==> src/rtl/seq_player.sv <==
// Sequence game engine: grows a random 2-bit symbol sequence one round at a time,
// plays it out for display, then checks the player's presses against it.
module seq_player #(
   parameter int MAX_LEN    = 16,
   parameter int ON_CYCLES  = 8,
   parameter int OFF_CYCLES = 4,
   localparam int LW = $clog2(MAX_LEN + 1)
) (
   input  logic          CLK,
   input  logic          RST,
   input  logic [1:0]    RAND,
   input  logic          START,
   input  logic          BTN_VALID,
   input  logic [1:0]    BTN,
   output logic          SHOW_VALID,
   output logic [1:0]    SHOW,
   output logic [LW-1:0] LEVEL,
   output logic          BUSY,
   output logic          WIN,
   output logic          FAIL
);

   localparam int IW     = $clog2(MAX_LEN);
   localparam int PH_MAX = (ON_CYCLES > OFF_CYCLES) ? ON_CYCLES : OFF_CYCLES;
   localparam int CW     = $clog2(PH_MAX + 1);

   localparam logic [2:0] S_IDLE     = 3'd0;
   localparam logic [2:0] S_APPEND   = 3'd1;
   localparam logic [2:0] S_SHOW_ON  = 3'd2;
   localparam logic [2:0] S_SHOW_OFF = 3'd3;
   localparam logic [2:0] S_WAIT_IN  = 3'd4;
   localparam logic [2:0] S_WIN      = 3'd5;
   localparam logic [2:0] S_FAIL     = 3'd6;

   logic [2:0]    state, state_nxt;
   logic [LW-1:0] len, len_nxt;
   logic [IW-1:0] idx, idx_nxt;
   logic [CW-1:0] cnt, cnt_nxt;
   logic          wr_en;
   logic [1:0]    sym_nxt;
   logic          last;
   logic [1:0]    mem [MAX_LEN];

   assign last  = (LW'(idx) == len - LW'(1));
   assign LEVEL = len;

   always_comb begin
      // NOTE: every signal gets a default before the case so no path can infer a latch.
      state_nxt = state;
      len_nxt   = len;
      idx_nxt   = idx;
      cnt_nxt   = cnt;
      wr_en     = 1'b0;
      if (START) begin
         state_nxt = S_APPEND;
         len_nxt   = '0;
         idx_nxt   = '0;
         cnt_nxt   = '0;
      end else begin
         case (state)
            S_APPEND: begin
               wr_en     = 1'b1;
               len_nxt   = len + LW'(1);
               idx_nxt   = '0;
               cnt_nxt   = '0;
               state_nxt = S_SHOW_ON;
            end
            S_SHOW_ON: begin
               if (cnt == CW'(ON_CYCLES - 1)) begin
                  cnt_nxt   = '0;
                  state_nxt = S_SHOW_OFF;
               end else begin
                  cnt_nxt = cnt + CW'(1);
               end
            end
            S_SHOW_OFF: begin
               if (cnt == CW'(OFF_CYCLES - 1)) begin
                  cnt_nxt = '0;
                  if (last) begin
                     idx_nxt   = '0;
                     state_nxt = S_WAIT_IN;
                  end else begin
                     idx_nxt   = idx + IW'(1);
                     state_nxt = S_SHOW_ON;
                  end
               end else begin
                  cnt_nxt = cnt + CW'(1);
               end
            end
            S_WAIT_IN: begin
               if (BTN_VALID) begin
                  if (BTN != mem[idx]) begin
                     state_nxt = S_FAIL;
                  end else if (!last) begin
                     idx_nxt = idx + IW'(1);
                  end else if (len == LW'(MAX_LEN)) begin
                     state_nxt = S_WIN;
                  end else begin
                     state_nxt = S_APPEND;
                  end
               end
            end
            default: ;
         endcase
      end
   end

   // A symbol written this edge can be the one displayed next cycle, so bypass it.
   assign sym_nxt = (wr_en && IW'(len) == idx_nxt) ? RAND : mem[idx_nxt];

   // NOTE: the sequence memory has no reset; contents are only ever read after being written.
   always_ff @(posedge CLK) begin
      if (wr_en) mem[IW'(len)] <= RAND;
   end

   always_ff @(posedge CLK or posedge RST) begin
      if (RST) begin
         state      <= S_IDLE;
         len        <= '0;
         idx        <= '0;
         cnt        <= '0;
         SHOW_VALID <= 1'b0;
         SHOW       <= '0;
         BUSY       <= 1'b0;
         WIN        <= 1'b0;
         FAIL       <= 1'b0;
      end else begin
         state      <= state_nxt;
         len        <= len_nxt;
         idx        <= idx_nxt;
         cnt        <= cnt_nxt;
         SHOW_VALID <= (state_nxt == S_SHOW_ON);
         SHOW       <= (state_nxt == S_SHOW_ON) ? sym_nxt : 2'd0;
         BUSY       <= (state_nxt == S_APPEND) || (state_nxt == S_SHOW_ON) ||
                       (state_nxt == S_SHOW_OFF) || (state_nxt == S_WAIT_IN);
         WIN        <= (state_nxt == S_WIN);
         FAIL       <= (state_nxt == S_FAIL);
      end
   end

endmodule

==> config.mk <==
export PLATFORM = asap7
export DESIGN_NAME = seq_player
export DESIGN_NICKNAME = d
export VERILOG_FILES = /design/src/rtl/seq_player.sv
export SDC_FILE = /design/constraint.sdc
export NUM_CORES = 1
export LEC_CHECK = 0
export ABC_AREA = 1
export BUFFER_PORTS_ARGS = -buffer_cell BUFx2_ASAP7_75t_R
export CAP_MARGIN = 20
export CORE_UTILIZATION = 55
export CORNER = BC
export CTS_CLUSTER_SIZE = 25
export DETAILED_ROUTE_END_ITERATION = 16
export PLACE_DENSITY = 0.82
export SKIP_LAST_GASP = 1
export SLEW_MARGIN = 30
export SYNTH_ARGS = -nofsm -noshare
export SYNTH_HDL_FRONTEND = slang
export SYNTH_SLANG_ARGS = --single-unit
==> constraint.sdc <==
# times in ps, capacitances in fF
create_clock -name CLK -period 630 [get_ports CLK]
set_input_delay 31.5 -clock CLK [delete_from_list [all_inputs] [get_ports CLK]]
set_output_delay 31.5 -clock CLK [all_outputs]
set_load 3 [all_outputs]
# --- After elaboration in Yosys (flattened, before gate mapping) ---
# Memory sizes are Yosys's and may differ from the RTL's.
# Cells that the tools add are included.
word_totals:
  reg_bits: 22
  out_inout_bits: 11
  mem_count: 1
  inputBits: 8
  word_cells: 64
  ram_bits: 32
memory_table:
  columns: ["name", "depth", "width", "read_ports", "rd_ports_with_merged_regs", "wr", "line", "rtl"]
  rows:
  - ["mem", 16, 2, 2, 0, 1, "42", "logic [1:0] mem [MAX_LEN];"]
op_classes:
  n_mux: 28
  n_addsub: 4
  eq_ne: 16
  reduce_logical: 6
op_table:
  columns: ["operator", "n"]
  rows:
  - ["4-bit two-way mux", 9]
  - ["3-bit two-way mux", 8]
  - ["4-bit one-hot mux with 3 select lines", 2]
  - ["3-bit by 2-bit equality test with 1-bit output, second input constant", 4]
  - ["3-bit equality test, second input constant", 4]
  - ["3-bit one-hot mux with 4 select lines", 1]
  - ["5-bit two-way mux", 2]
  - ["4-bit by 1-bit adder with 4-bit output, second input constant", 2]
  - ["3-bit by 1-bit equality test with 1-bit output, second input constant", 2]
  - ["5-bit by 1-bit adder with 5-bit output, second input constant", 1]
  - ["4-bit by 5-bit equality test with 1-bit output", 1]
  - ["5-bit equality test, second input constant", 1]
  - ["5-bit by 1-bit subtractor with 5-bit output, second input constant", 1]
  - ["4-bit by 2-bit equality test with 1-bit output, second input constant", 1]
  - ["4-bit by 3-bit equality test with 1-bit output, second input constant", 1]
  - ["4-bit equality test", 1]
  - ["1-bit two-way mux", 4]
  - ["2-bit two-way mux", 2]
  - ["4-bit nonzero test", 1]
  - ["1-bit logical OR", 3]
  - ["2-bit != test", 1]
  - ["2-bit nonzero test", 1]
  - ["1-bit logical AND", 1]

# --- Depth between registers and ports, before layout ---
# Gate-level depths: netlist of the first run.
logic_depth:
  depth_word: 11
  ltp_mapped: 21
  mapped_depth_nobuf: 19

# --- Least setup slack after synthesis of the first run ---
# Ideal clock, no wire load.
synth_path:
  kind: "reg2reg"
  startpoint: "reg idx[0]"
  endpoint: "reg SHOW[1]"
  stages_incl_launch_ff: 22
  slack_ps: 310.5
  required_time_ps: 614.9
  setup_ps: 15.1
  n_path_buf: 3
  arrival_ps: 304.4
  synth_period_minus_slack_ps: 319.5
  cell_sequence: "DFFASRHQNx1 > BUFx12f > BUFx12f > NOR2x1 > INVx1 > AOI21x1 > OAI21x1 > AOI21x1 > OAI21x1 > NAND2x1 > NOR3x2 > NAND2x2 > INVx2 > OAI21x1 > NAND2x1 > BUFx6f > AOI21x1 > AND2x2 > OAI21x1 > NOR2x1 > OAI21x1 > AOI21x1"
synth_between:
  elab_chain_len: 10
  elab_cells_between_ends: 23
  classes_between: "1 x add/sub; 4 x eq/ne; 16 x mux; 1 x reduce/logical; 1 x memory"
synth_lines:
  columns: ["element", "line", "rtl"]
  rows:
  - ["start: declaration", "37", "logic [IW-1:0] idx, idx_nxt;"]
  - ["start signal: assignment", "130", "idx <= idx_nxt;"]
  - ["branches (longest 9 deep; another with memory 16 x 2 bit)", null, null]
  - ["2-bit two-way mux *", "133", "SHOW <= (state_nxt == S_SHOW_ON) ? sym_nxt : 2'd0;"]
  - ["end signal: assignment", "133", null]
  - ["end: declaration", "16", "output logic [1:0] SHOW,"]
# Every way passes the cells marked *.
# A chain may end at the register's enable or synchronous reset.

# --- Worst setup path after layout of the first run ---
layout_path:
  startpoint: "reg idx[1]"
  endpoint: "reg SHOW[0]"
# The elaborated chain is that of the path after synthesis.

==> results.md, run 1 <==
* Total power draw at 387 uW
* Fillers at 537
* Final-report hold violation count at 0
* Simple-gate area share of the yosys netlist at 0.293
* Crit start category: register
* P&R area growth vs syn at 4.00%
* Clk root buf: BUFx2
* Max Clock Freq at 2160 MHz
* Top-area cell type share of the netlist area at 0.152
* Cell Int Power at 219 uW
* Largest net degree at the start of global routing at 23
* Post-DP Area at 63.0 sq um
* # diodes at 0
* Initial Utilization at 0.569
* Status: completed
* Antenna-violating nets left at 0
* GRT overflow at 0
* Synth Area per Inst at 0.118 sq um
* Flop pwr share at 0.391
* Compound-Gate Fraction of Synth Area at 0.283
* Worst slew margin at 0.455
* Routability cong. at 0.597
* Vias per cell at 6.99
* Worst skew pair latency at 44 ps
* Final Net Count at 547
* Ys Warns at 1
* Detail Placement HPWL at 914 um
* Number of primary I/O pins at 19
* Routed WL at 1.14 mm
* H-tree levels at 2
* Fin crit share at 0.735
* Sequential area share after synthesis at 0.289
* Footprint of the multi-input gates at 37.0 sq um
* Final Util at 0.592
* First-pass GRT wire length at 1.87 mm
* Largest family of logic cells by synthesized area: simple AND/OR/NAND/NOR gates
* Die Area at 157 sq um
* Post-Syn Area at 61.2 sq um
* Adder-cell share of the synthesized area at 0
* Fin cells at 616
* Synth Register Bits at 54
* Data arrival time of the worst path at 494 ps
* Hold WC Path Type: in -> async
* Total negative slack at 0 ps
* Xor and xnor fraction of the mapped netlist area at 0.0291
* Post-cts sizing count at 0
* Unrepaired setup endpoints after global routing: no
* PortBufs at 18
* Post-CTS Setup Inserts at 0
* Clock share of power at 0.152
* P_leak at 37.1 nW
* Final Skew at 4.68 ps
* Router iterations before antenna repair at 4
* Most frequent cells in the layout: INVx1 (74), NOR2x1 (74), OAI21x1 (53)
* DRC at 0
* Min cycle time layout at 463 ps
* Vias in the first global route at 3876
* Routed len/inst at 1.85 um
* DIE WIDTH at 12.5 um
* All-Layer GR Usage at 0.0877
* Via count at 4303
* Net Sw Frac at 0.434
* Power share of the combinational group at 0.458
* CTS max path bufs at 2
* Hold-fix buffers, CTS at 0
* Max VDD drop at 0.00218 V
* Post-synth cell types at 36
* Cell count after placement at 608
* Clock Sinks at 54
* Starting DRC count in detailed routing at 57
* Net Switching at 168 uW
* Worst Tran Pin Value at 175 ps
* Row count at 38
* WS Path Type: reg -> reg
* CTS tree: built
* Largest cells by area after synthesis: DFFHQNx1 (15%), DFFASRHQNx1 (14%), NOR2x1 (11%), OAI21x1 (10%), AOI21x1 (7.1%)
* Power per cell area at 6070 nW/um^2
* Crit-path max FO at 19
* Core area at 107 sq um
* Req. time, crit path at 661 ps
* CP endpoint kind: register
* Fin area at 63.6 sq um
* Gate Count Post-Synth at 518
* Clock-pin slew on the worst setup and hold paths at 37 ps
* Synth area leader: DFFHQNx1
* Die height at 12.5 um
* FF+latch area at 17.7 sq um
* Slew Viols, Final at 0
* Fraction of layout cells with a size suffix above 1 at 0.135
* Final Setup Violations at 0
* Max-cap viol count at 0
* TritonCTS Buffers at 5
==> final timing paths <==
check                      slack (ps)  depth (start not counted)              endpoint            startpoint
max                               167                         17     SHOW[0]$_DFF_PP0_      idx[1]$_DFF_PP0_
min                                15                          2    cnt[0]$_DFFE_PP0P_                   RST
max reg2reg                       167                         17     SHOW[0]$_DFF_PP0_      idx[1]$_DFF_PP0_
min reg2reg                        52                          2  mem[14][1]$_DFFE_PP_  mem[14][1]$_DFFE_PP_
max in group asynchronous         587                          2      idx[1]$_DFF_PP0_                   RST
min in group CLK                   17                          2  mem[14][1]$_DFFE_PP_               RAND[1]
==> cells by family (layout without fill, tap and decap cells) <==
family                 Yosys count  after routing
other                            1             22
AND/OR/NAND/NOR                188            188
buffers and inverters          106            107
XOR/XNOR                        11             11
flip-flops                      54             54
AO/OA/AOI/OAI                  158            158
==> critical path, stage by stage (launching register included) <==
cell and delay [ps]:
DFFASRHQNx1 118, INVx1 57, AOI21x1 22, OAI21x1 12, AOI21x1 17, OAI21x1 10, NAND2x1 21, NOR3x2 23
NAND2x2 14, NAND2x1 9, AOI21x1 46, BUFx6f 29, NOR2x1 9, AOI211x1 13, NOR2x1 12, NOR2x1 10
OAI21x1 8, AOI21x1 10
==> power by group through the flow <==
stage	logic (mW)	clock network [mW]	registers, mW
2_1_floorplan	0.169	0	0.149
3_3_place_gp	0.173	0	0.155
3_5_place_dp	0.176	0	0.155
4_1_cts	0.177	0.0590	0.151
5_1_grt	0.185	0.0622	0.152
6_report	0.177	0.0586	0.151
==> area by class of cell <==
type,count,area share
multi-input combinational,357,0.581
inverter,79,0.0573
tie,22,0.0151
tap,76,0.0348
sequential,54,0.278
clock buffer,6,0.00687
clock inverter,2,0.00275
timing repair buffer,20,0.0243
==> stage by stage <==
stage	setup slack [ps]	hold slack (ps)
2_1_floorplan	311	35.1
3_3_place_gp	176	49.3
3_5_place_dp	177	49.6
4_1_cts	170	15.4
5_1_grt	148	14.8
6_report	167	15.2
==> synth_stat cells, drive strengths merged <==
cell type / number
AOI21: 37
NOR3: 1
OAI21: 53
NAND3: 9
OR5: 1
OR2: 1
AOI211: 3
AO32: 7
INV: 79
AO22: 2
BUF: 27
TIEHI: 1
AOI22: 1
AND3: 30
AO21: 45
AND4: 3
NAND2: 52
AND2: 11
XNOR2: 1
NOR2: 79
DFFASRHQN: 22
OA21: 8
OR4: 1
AO221: 2
DFFHQN: 32
XOR2: 10
==> metal layers <==
metal | GRT usage | routed length, um | share of wire | vias up
M7 | 0 | 0 | 0 | -
M6 | 0 | 0 | 0 | 0
M5 | 0.0171 | 17 | 0.015 | 0
M4 | 0.0164 | 126 | 0.11 | 17
M3 | 0.166 | 542 | 0.47 | 273
M2 | 0.228 | 456 | 0.40 | 2316
M1 | - | - | - | 1697
==> sequential cells by signal (all words and copies together), names as in the netlist <==
name / flops
BUSY: 1
WIN: 1
cnt: 4
state: 3
SHOW_VALID: 1
FAIL: 1
mem: 32
idx: 4
LEVEL: 5
SHOW: 2
Note: power is estimated with default switching activity, not from simulation.
==> inputs of run 2 (changes only) <==
--- a/config.mk
+++ b/config.mk
@@ -5,14 +5,14 @@
 export SDC_FILE = /design/constraint.sdc
 export NUM_CORES = 1
 export LEC_CHECK = 0
-export ABC_AREA = 1
+export ABC_AREA = 0
 export BUFFER_PORTS_ARGS = -buffer_cell BUFx2_ASAP7_75t_R
 export CAP_MARGIN = 20
 export CORE_UTILIZATION = 55
 export CORNER = BC
 export CTS_CLUSTER_SIZE = 25
 export DETAILED_ROUTE_END_ITERATION = 16
-export PLACE_DENSITY = 0.82
+export PLACE_DENSITY = 0.83
 export SKIP_LAST_GASP = 1
 export SLEW_MARGIN = 30
 export SYNTH_ARGS = -nofsm -noshare
==> constraint.sdc (replaced) <==
# times in ps, capacitances in fF
create_clock -name CLK -period 486 [get_ports CLK]
set_input_delay 24.3 -clock CLK [delete_from_list [all_inputs] [get_ports CLK]]
set_output_delay 24.3 -clock CLK [all_outputs]
set_load 3 [all_outputs]
==> results.md, run 2 <==
* TritonCTS Buffers at 5 (unchanged)
* Crit start category: register
* WS Path Type: reg -> reg
* Worst r2r src: LEVEL[2]$_DFFE_PP0P_
* Slew Viols, Final at 0 (unchanged)
* Register-to-Register Setup Slack at 78 ps (-89 ps)
* Final Util at 0.602 (+0.00983)
* GRT overflow at 0 (unchanged)
* Req. time, crit path at 529 ps (-131 ps)
* Max Clock Freq at 2450 MHz (+13%)
* Post-synth cell types at 38 (+5.6%)
* Largest family of logic cells by synthesized area: simple AND/OR/NAND/NOR gates
* Hold WC Path Type: in -> async
* Routed len/inst at 1.90 um (+2.5%)
* Core area at 90.3 sq um (-16%)
* Routability cong. at 0.583 (-2.4%)
* Ys Warns at 1 (unchanged)
* Post-DP Area at 53.5 sq um (-15%)
* Most frequent cells in the layout: NAND2x1 (58), NOR2x1 (40), AO21x1 (40)
* All-Layer GR Usage at 0.0877 (about the same)
* Async SR Flop Fraction at 0.407 (unchanged)
* Post-cts sizing count at 0 (unchanged)
* PortBufs at 18 (unchanged)
* Main flop type after synthesis: DFFHQNx1
* Simple-gate area share of the yosys netlist at 0.333 (+0.0405)
* Post-CTS Setup Inserts at 0 (unchanged)
* Fin crit share at 0.840 (+0.104)
* Cell count after placement at 499 (-18%)
* CP endpoint kind: register
* Number of primary I/O pins at 19 (unchanged)
* Die height at 11.6 um (-7.4%)
* Worst-path cell chain: XOR2x2, OR3x1, OA211x2, OR4x1, NAND2x1, OAI22x1, OA211x2, OAI21x1, BUFx3, NAND2x1, AO33x2, OR4x1, OA211x2
* First-pass GRT wire length at 1.56 mm (-16%)
* Post-synth top cells: NAND2x1 (58), AO21x1 (40), NOR2x1 (40)
* Status: completed
* Largest Register: mem
* P_leak at 32.2 nW (-13%)
* Synth Register Bits at 54 (unchanged)
* Row count at 35 (-7.9%)
* Router iterations before antenna repair at 4 (unchanged)
* Post-Syn Area at 50.9 sq um (-17%)
* Adder-cell share of the synthesized area at 0 (unchanged)
* Fin cells at 507 (-18%)
* Unrepaired setup endpoints after global routing: no
* Clock-pin slew on the worst setup and hold paths at 41 ps (+4 ps)
* Fin area at 54.4 sq um (-15%)
* Data arrival time of the worst path at 451 ps (-42 ps)
* Setup ws final at 77.9 ps (-88.9 ps)
* Via count at 3675 (-15%)
* Clk root buf: BUFx2
* Worst R2R Path Depth at 13 (-4)
* Power per cell area at 6480 nW/um^2 (+6.8%)
* Synth area leader: DFFHQNx1
* # diodes at 0 (unchanged)
* Die Area at 135 sq um (-14%)
* H-tree levels at 2 (unchanged)
* Antenna-violating nets left at 0 (unchanged)
* Initial Utilization at 0.564 (-0.00564)
* Xor and xnor fraction of the mapped netlist area at 0.0381 (+0.00902)
* Max-cap viol count at 0 (unchanged)
* Compound-Gate Fraction of Synth Area at 0.213 (-0.0698)
* Hold slack at 1.38 ps (-13.8 ps)
* Dpl ws at 87.9 ps (-89.2 ps)
* Worst Tran Pin Value at 131 ps (-43.5 ps)
* Sequential area share after synthesis at 0.347 (+0.0583)
* Max incr delay on CP at 79 ps (-40 ps)
* Count leader, synth: NAND2x1
* Synth Area per Inst at 0.125 sq um (+5.9%)
* P&R area growth vs syn at 6.79%
* DRT M2 WL at 377 um (-17%)
* Largest cells by area after synthesis: DFFHQNx1 (18%), DFFASRHQNx1 (16%), NAND2x1 (10%), AO21x1 (6.9%), NOR2x1 (6.9%)
* M4 wire len at 93 um (-26%)
* Most common cell after layout, fill and taps aside: NAND2x1
* Starting DRC count in detailed routing at 81 (+42%)
* DRC at 0 (unchanged)
* Vias per cell at 7.25 (+3.8%)
* Number of flip-flops in the largest register at 32 (unchanged)
* Top-area cell type share of the netlist area at 0.183 (+0.0308)
* DIE WIDTH at 11.6 um (-7.4%)
* Worst slew margin at 0.591 (+0.136)
* Crit-path slowest cell: DFFASRHQNx1
* Detail Placement HPWL at 732 um (-20%)
* Total power draw at 353 uW (-8.8%)
* Min cycle time layout at 408 ps (-55.1 ps)
* Vias in the first global route at 3329 (-14%)
* Final Setup Violations at 0 (unchanged)
* Total negative slack at 0 ps (unchanged)
* Largest net degree at the start of global routing at 26 (+13%)
* Crit path top cell by count: OA211x2
* WL M3 at 475 um (-12%)
* Crit-path max FO at 18 (-1)
* Fraction of layout cells with a size suffix above 1 at 0.268 (+0.133)
* Clock Sinks at 54 (unchanged)
* Final Net Count at 444 (-19%)
* CTS tree: built
* Final-report hold violation count at 0 (unchanged)
* Max VDD drop at 0.00192 V (-12%)
* Final Skew at 5.76 ps (+1.08 ps)
* Hold-fix buffers, CTS at 0 (unchanged)
* Critical R2R Capture: SHOW[0]$_DFF_PP0_
* Routed WL at 963 um (-16%)
* Worst skew pair latency at 46 ps (+2 ps)
* Gate Count Post-Synth at 407 (-21%)
* CTS max path bufs at 2 (unchanged)
[run 2: worst max path at each step]
stage | start | endpoint | slack [ps] | depth (start not counted)
after floorplan | idx[0]$_DFF_PP0_ | SHOW[1]$_DFF_PP0_ | 112 | 15
after global routing | LEVEL[2]$_DFFE_PP0P_ | SHOW[0]$_DFF_PP0_ | 71 | 13
after detailed placement | LEVEL[2]$_DFFE_PP0P_ | SHOW[0]$_DFF_PP0_ | 88 | 13
after CTS | LEVEL[2]$_DFFE_PP0P_ | SHOW[0]$_DFF_PP0_ | 83 | 13
final | LEVEL[2]$_DFFE_PP0P_ | SHOW[0]$_DFF_PP0_ | 78 | 13
after global placement | LEVEL[2]$_DFFE_PP0P_ | SHOW[0]$_DFF_PP0_ | 94 | 13
[run 2: cell type report]
type | instances | area (sq um)
Timing Repair Buffer | 20 | 1.49
Clock inverter | 3 | 0.510
Inverter | 34 | 1.59
Multi-Input combinational cell | 299 | 29.7
Fill cell | 477 | 36.0
Tie cell | 22 | 0.962
Clock buffer | 5 | 0.365
Tap cell | 70 | 2.04
Sequential cell | 54 | 17.7
[run 2: power breakdown]
group	switching, mW	total (mW)	internal (mW)
clock network	0.0610	0.0812	0.0203
logic	0.0410	0.0873	0.0463
registers	0.0199	0.184	0.164
[run 2: worst max-delay path, delay by kind of cell (launching register included)]
family | cells | cell delay (ps)
AO/OA/AOI/OAI | 6 | 138
flip-flops | 1 | 79
XOR/XNOR | 1 | 38
buffers and inverters | 1 | 30
AND/OR/NAND/NOR | 5 | 117
[run 2: cells by family after synthesis]
group	Yosys count
other	1
flip-flops	54
XOR/XNOR	12
AO/OA/AOI/OAI	98
buffers and inverters	53
AND/OR/NAND/NOR	189
[run 2: metal layers]
metal / up-vias / GRT usage / share of wire
M7: - / 0 / 0
M3: 208 / 0.178 / 0.49
M2: 2026 / 0.211 / 0.39
M6: 0 / 0 / 0
M1: 1423 / - / -
M4: 18 / 0.0204 / 0.097
M5: 0 / 0.0168 / 0.018
==> inputs of run 3 (changes only) <==
--- a/config.mk
+++ b/config.mk
@@ -5,14 +5,14 @@
 export SDC_FILE = /design/constraint.sdc
 export NUM_CORES = 1
 export LEC_CHECK = 0
-export ABC_AREA = 0
+export ABC_AREA = 1
 export BUFFER_PORTS_ARGS = -buffer_cell BUFx2_ASAP7_75t_R
 export CAP_MARGIN = 20
 export CORE_UTILIZATION = 55
 export CORNER = BC
 export CTS_CLUSTER_SIZE = 25
 export DETAILED_ROUTE_END_ITERATION = 16
-export PLACE_DENSITY = 0.83
+export PLACE_DENSITY = 0.82
 export SKIP_LAST_GASP = 1
 export SLEW_MARGIN = 30
 export SYNTH_ARGS = -nofsm -noshare
==> constraint.sdc (replaced) <==
# times in ps, capacitances in fF
create_clock -name CLK -period 392 [get_ports CLK]
set_input_delay 19.6 -clock CLK [delete_from_list [all_inputs] [get_ports CLK]]
set_output_delay 19.6 -clock CLK [all_outputs]
set_load 3 [all_outputs]
==> results.md, run 3 (synthesis results as in run 1) <==
* Power share of the combinational group at 0.461 (+0.213)
* FF+latch area at 17.7 sq um (unchanged)
* Clock Sinks at 54 (unchanged)
* Die Area at 157 sq um (+17%)
* Router iterations before antenna repair at 3 (-1)
* Flop pwr share at 0.385 (-0.137)
* Die height at 12.5 um (+8.0%)
* Final Skew at 5.32 ps (-0.439 ps)
* Net Sw Frac at 0.433 (+0.0874)
* Status: completed
* Routed WL at 1.18 mm (+23%)
* DRC at 0 (unchanged)
* Footprint of the multi-input gates at 37.0 sq um (+25%)
* Net Switching at 271 uW (+120%)
* Crit start category: register
* Power per cell area at 9640 nW/um^2 (+49%)
* Final Setup Violations at 0 (unchanged)
* Worst Tran Pin Value at 140 ps (+9.44 ps)
* Max-cap viol count at 0 (unchanged)
* Detail Placement HPWL at 941 um (+28%)
* Fillers at 533 (+12%)
* M4 GRT Util at 0.0121 (-0.00825)
* Fin area at 64.8 sq um (+19%)
* Crit-path max FO at 20 (+2)
* First-pass GRT wire length at 1.92 mm (+23%)
* Vias per cell at 7.02 (-3.2%)
* Fraction of layout cells with a size suffix above 1 at 0.156 (-0.112)
* Total power draw at 625 uW (+77%)
* Data arrival time of the worst path at 405 ps (-46 ps)
* Via count at 4407 (+20%)
* CP endpoint kind: register
* Total negative slack at 0 ps (unchanged)
* DIE WIDTH at 12.5 um (+8.0%)
* Most frequent cells in the layout: INVx1 (74), NOR2x1 (74), OAI21x1 (53)
* Core area at 107 sq um (+19%)
* P&R area growth vs syn at 5.86%
* Worst slew margin at 0.561 (-0.0295)
* CTS max path bufs at 2 (unchanged)
* Req. time, crit path at 422 ps (-108 ps)
* TritonCTS Buffers at 5 (unchanged)
* Max Clock Freq at 2670 MHz (+8.8%)
* Largest net degree at the start of global routing at 23 (-12%)
* Hold WC Path Type: in -> async
* PortBufs at 18 (unchanged)
* Clock-pin slew on the worst setup and hold paths at 37 ps (-4 ps)
* Row count at 38 (+8.6%)
* Number of flip-flops in the largest register at 32 (unchanged)
* Starting DRC count in detailed routing at 75 (-7.4%)
* CTS tree: built
* Max VDD drop at 0.00330 V (+72%)
* Largest Register: mem
* Post-DP Area at 64.0 sq um (+20%)
* P_leak at 38.9 nW (+21%)
* Vias in the first global route at 3911 (+17%)
* Cell Int Power at 354 uW (+54%)
* M4 wire len at 125 um (+34%)
* Min cycle time layout at 375 ps (-32.8 ps)
* Initial Utilization at 0.569 (+0.00564)
* Number of primary I/O pins at 19 (unchanged)
* H-tree levels at 2 (unchanged)
* M3 usage at 0.172 (-0.00570)
* Antenna-violating nets left at 0 (unchanged)
* Final Net Count at 559 (+26%)
* Clock share of power at 0.154 (-0.076)
* M2 Use GR at 0.242 (+0.0317)
* Routed len/inst at 1.88 um (-0.91%)
* Fin cells at 628 (+24%)
* Unrepaired setup endpoints after global routing: no
* Fin crit share at 0.957 (+0.118)
* Register-to-Register Setup Slack at 17 ps (-61 ps)
* Worst skew pair latency at 44 ps (-2 ps)
* # diodes at 0 (unchanged)
* Cell count after placement at 619 (+24%)
* All-Layer GR Usage at 0.0911 (+0.00342)
* WL M3 at 563 um (+19%)
* WS Path Type: reg -> reg
* Routability cong. at 0.585 (+0.34%)
* Slew Viols, Final at 0 (unchanged)
* Clk root buf: BUFx2
* DRT M2 WL at 476 um (+26%)
* GRT overflow at 0 (unchanged)
* Most Crowded Layer GR: M2
* Final-report hold violation count at 0 (unchanged)
## run 3: cell types whose count changed in the layout (fill, tap and decap cells not counted), sizes merged, moves of 16 or more
cell   delta
INV      +45
OAI21    +43
AOI21    +35
AND2     -26
NOR2     +39
OR3      -16
## run 3: area by class of cell
cell class                      count  share of cell area
Multi-Input combinational cell    357               0.572
Tie cell                           22              0.0149
Sequential cell                    54               0.273
Tap cell                           76              0.0342
Inverter                           79              0.0563
Timing Repair Buffer               32              0.0401
Clock buffer                        6             0.00743
Clock inverter                      2             0.00248
## run 3: worst paths after layout
check	startpoint	to	depth (start not counted)
max	idx[0]$_DFF_PP0_	SHOW[1]$_DFF_PP0_	19
min	RST	LEVEL[0]$_DFFE_PP0P_	2
max reg2reg	idx[0]$_DFF_PP0_	SHOW[1]$_DFF_PP0_	19
min reg2reg	mem[3][1]$_DFFE_PP_	mem[3][1]$_DFFE_PP_	2
max in group asynchronous	RST	idx[0]$_DFF_PP0_	2
min in group CLK	START	state[2]$_DFF_PP0_	3
## run 3: timing repair
item / CTS / global route
setup buffers: 0 / 1
endpoints found under the setup margin: 0 / 2
gates resized for setup: 0 / 1
hold buffers: 0 / 0
## run 3: power by group through the flow
| stage | combinational (mW) | clock, mW | sequential [mW] |
|---|---|---|---|
| 3_5_place_dp | 0.284 | 0 | 0.247 |
| 5_1_grt | 0.300 | 0.102 | 0.242 |
| 6_report | 0.288 | 0.0962 | 0.240 |
| 3_3_place_gp | 0.280 | 0 | 0.247 |
| 2_1_floorplan | 0.272 | 0 | 0.239 |
| 4_1_cts | 0.285 | 0.0964 | 0.240 |
## run 3: layer usage
| layer | part of all wire | vias to the layer above |
|---|---|---|
| M7 | 0 | - |
| M6 | 0 | 0 |
| M5 | 0.014 | 0 |
| M4 | 0.11 | 14 |
| M3 | 0.48 | 278 |
| M2 | 0.40 | 2395 |
| M1 | - | 1720 |
## run 3: through the flow
step                      setup WS [ps]  hold slack [ps]  utilization
after floorplan                    72.5             23.2            -
after global placement             22.4             49.5        0.595
after detailed placement           16.7             49.7        0.595
after CTS                          10.2             2.80        0.601
after global routing               2.64             1.60        0.603
final                              16.8             2.99        0.603
## run 3: critical path, cell delays in order, from the launching register on
cell and delay, ps:
DFFASRHQNx1 68, BUFx3 24, NOR2x2 22, NAND2x1 17
NAND2x1 14, OAI21x1 9, AOI21x1 15, OAI21x1 12
NAND2x2 15, NOR3x2 18, NAND2x2 14, NAND2x1 9
AOI21x1 9, BUFx3 31, NOR2x1 16, OAI21x1 15
NOR2x1 12, NOR2x1 11, OAI21x1 8, AOI21x1 10
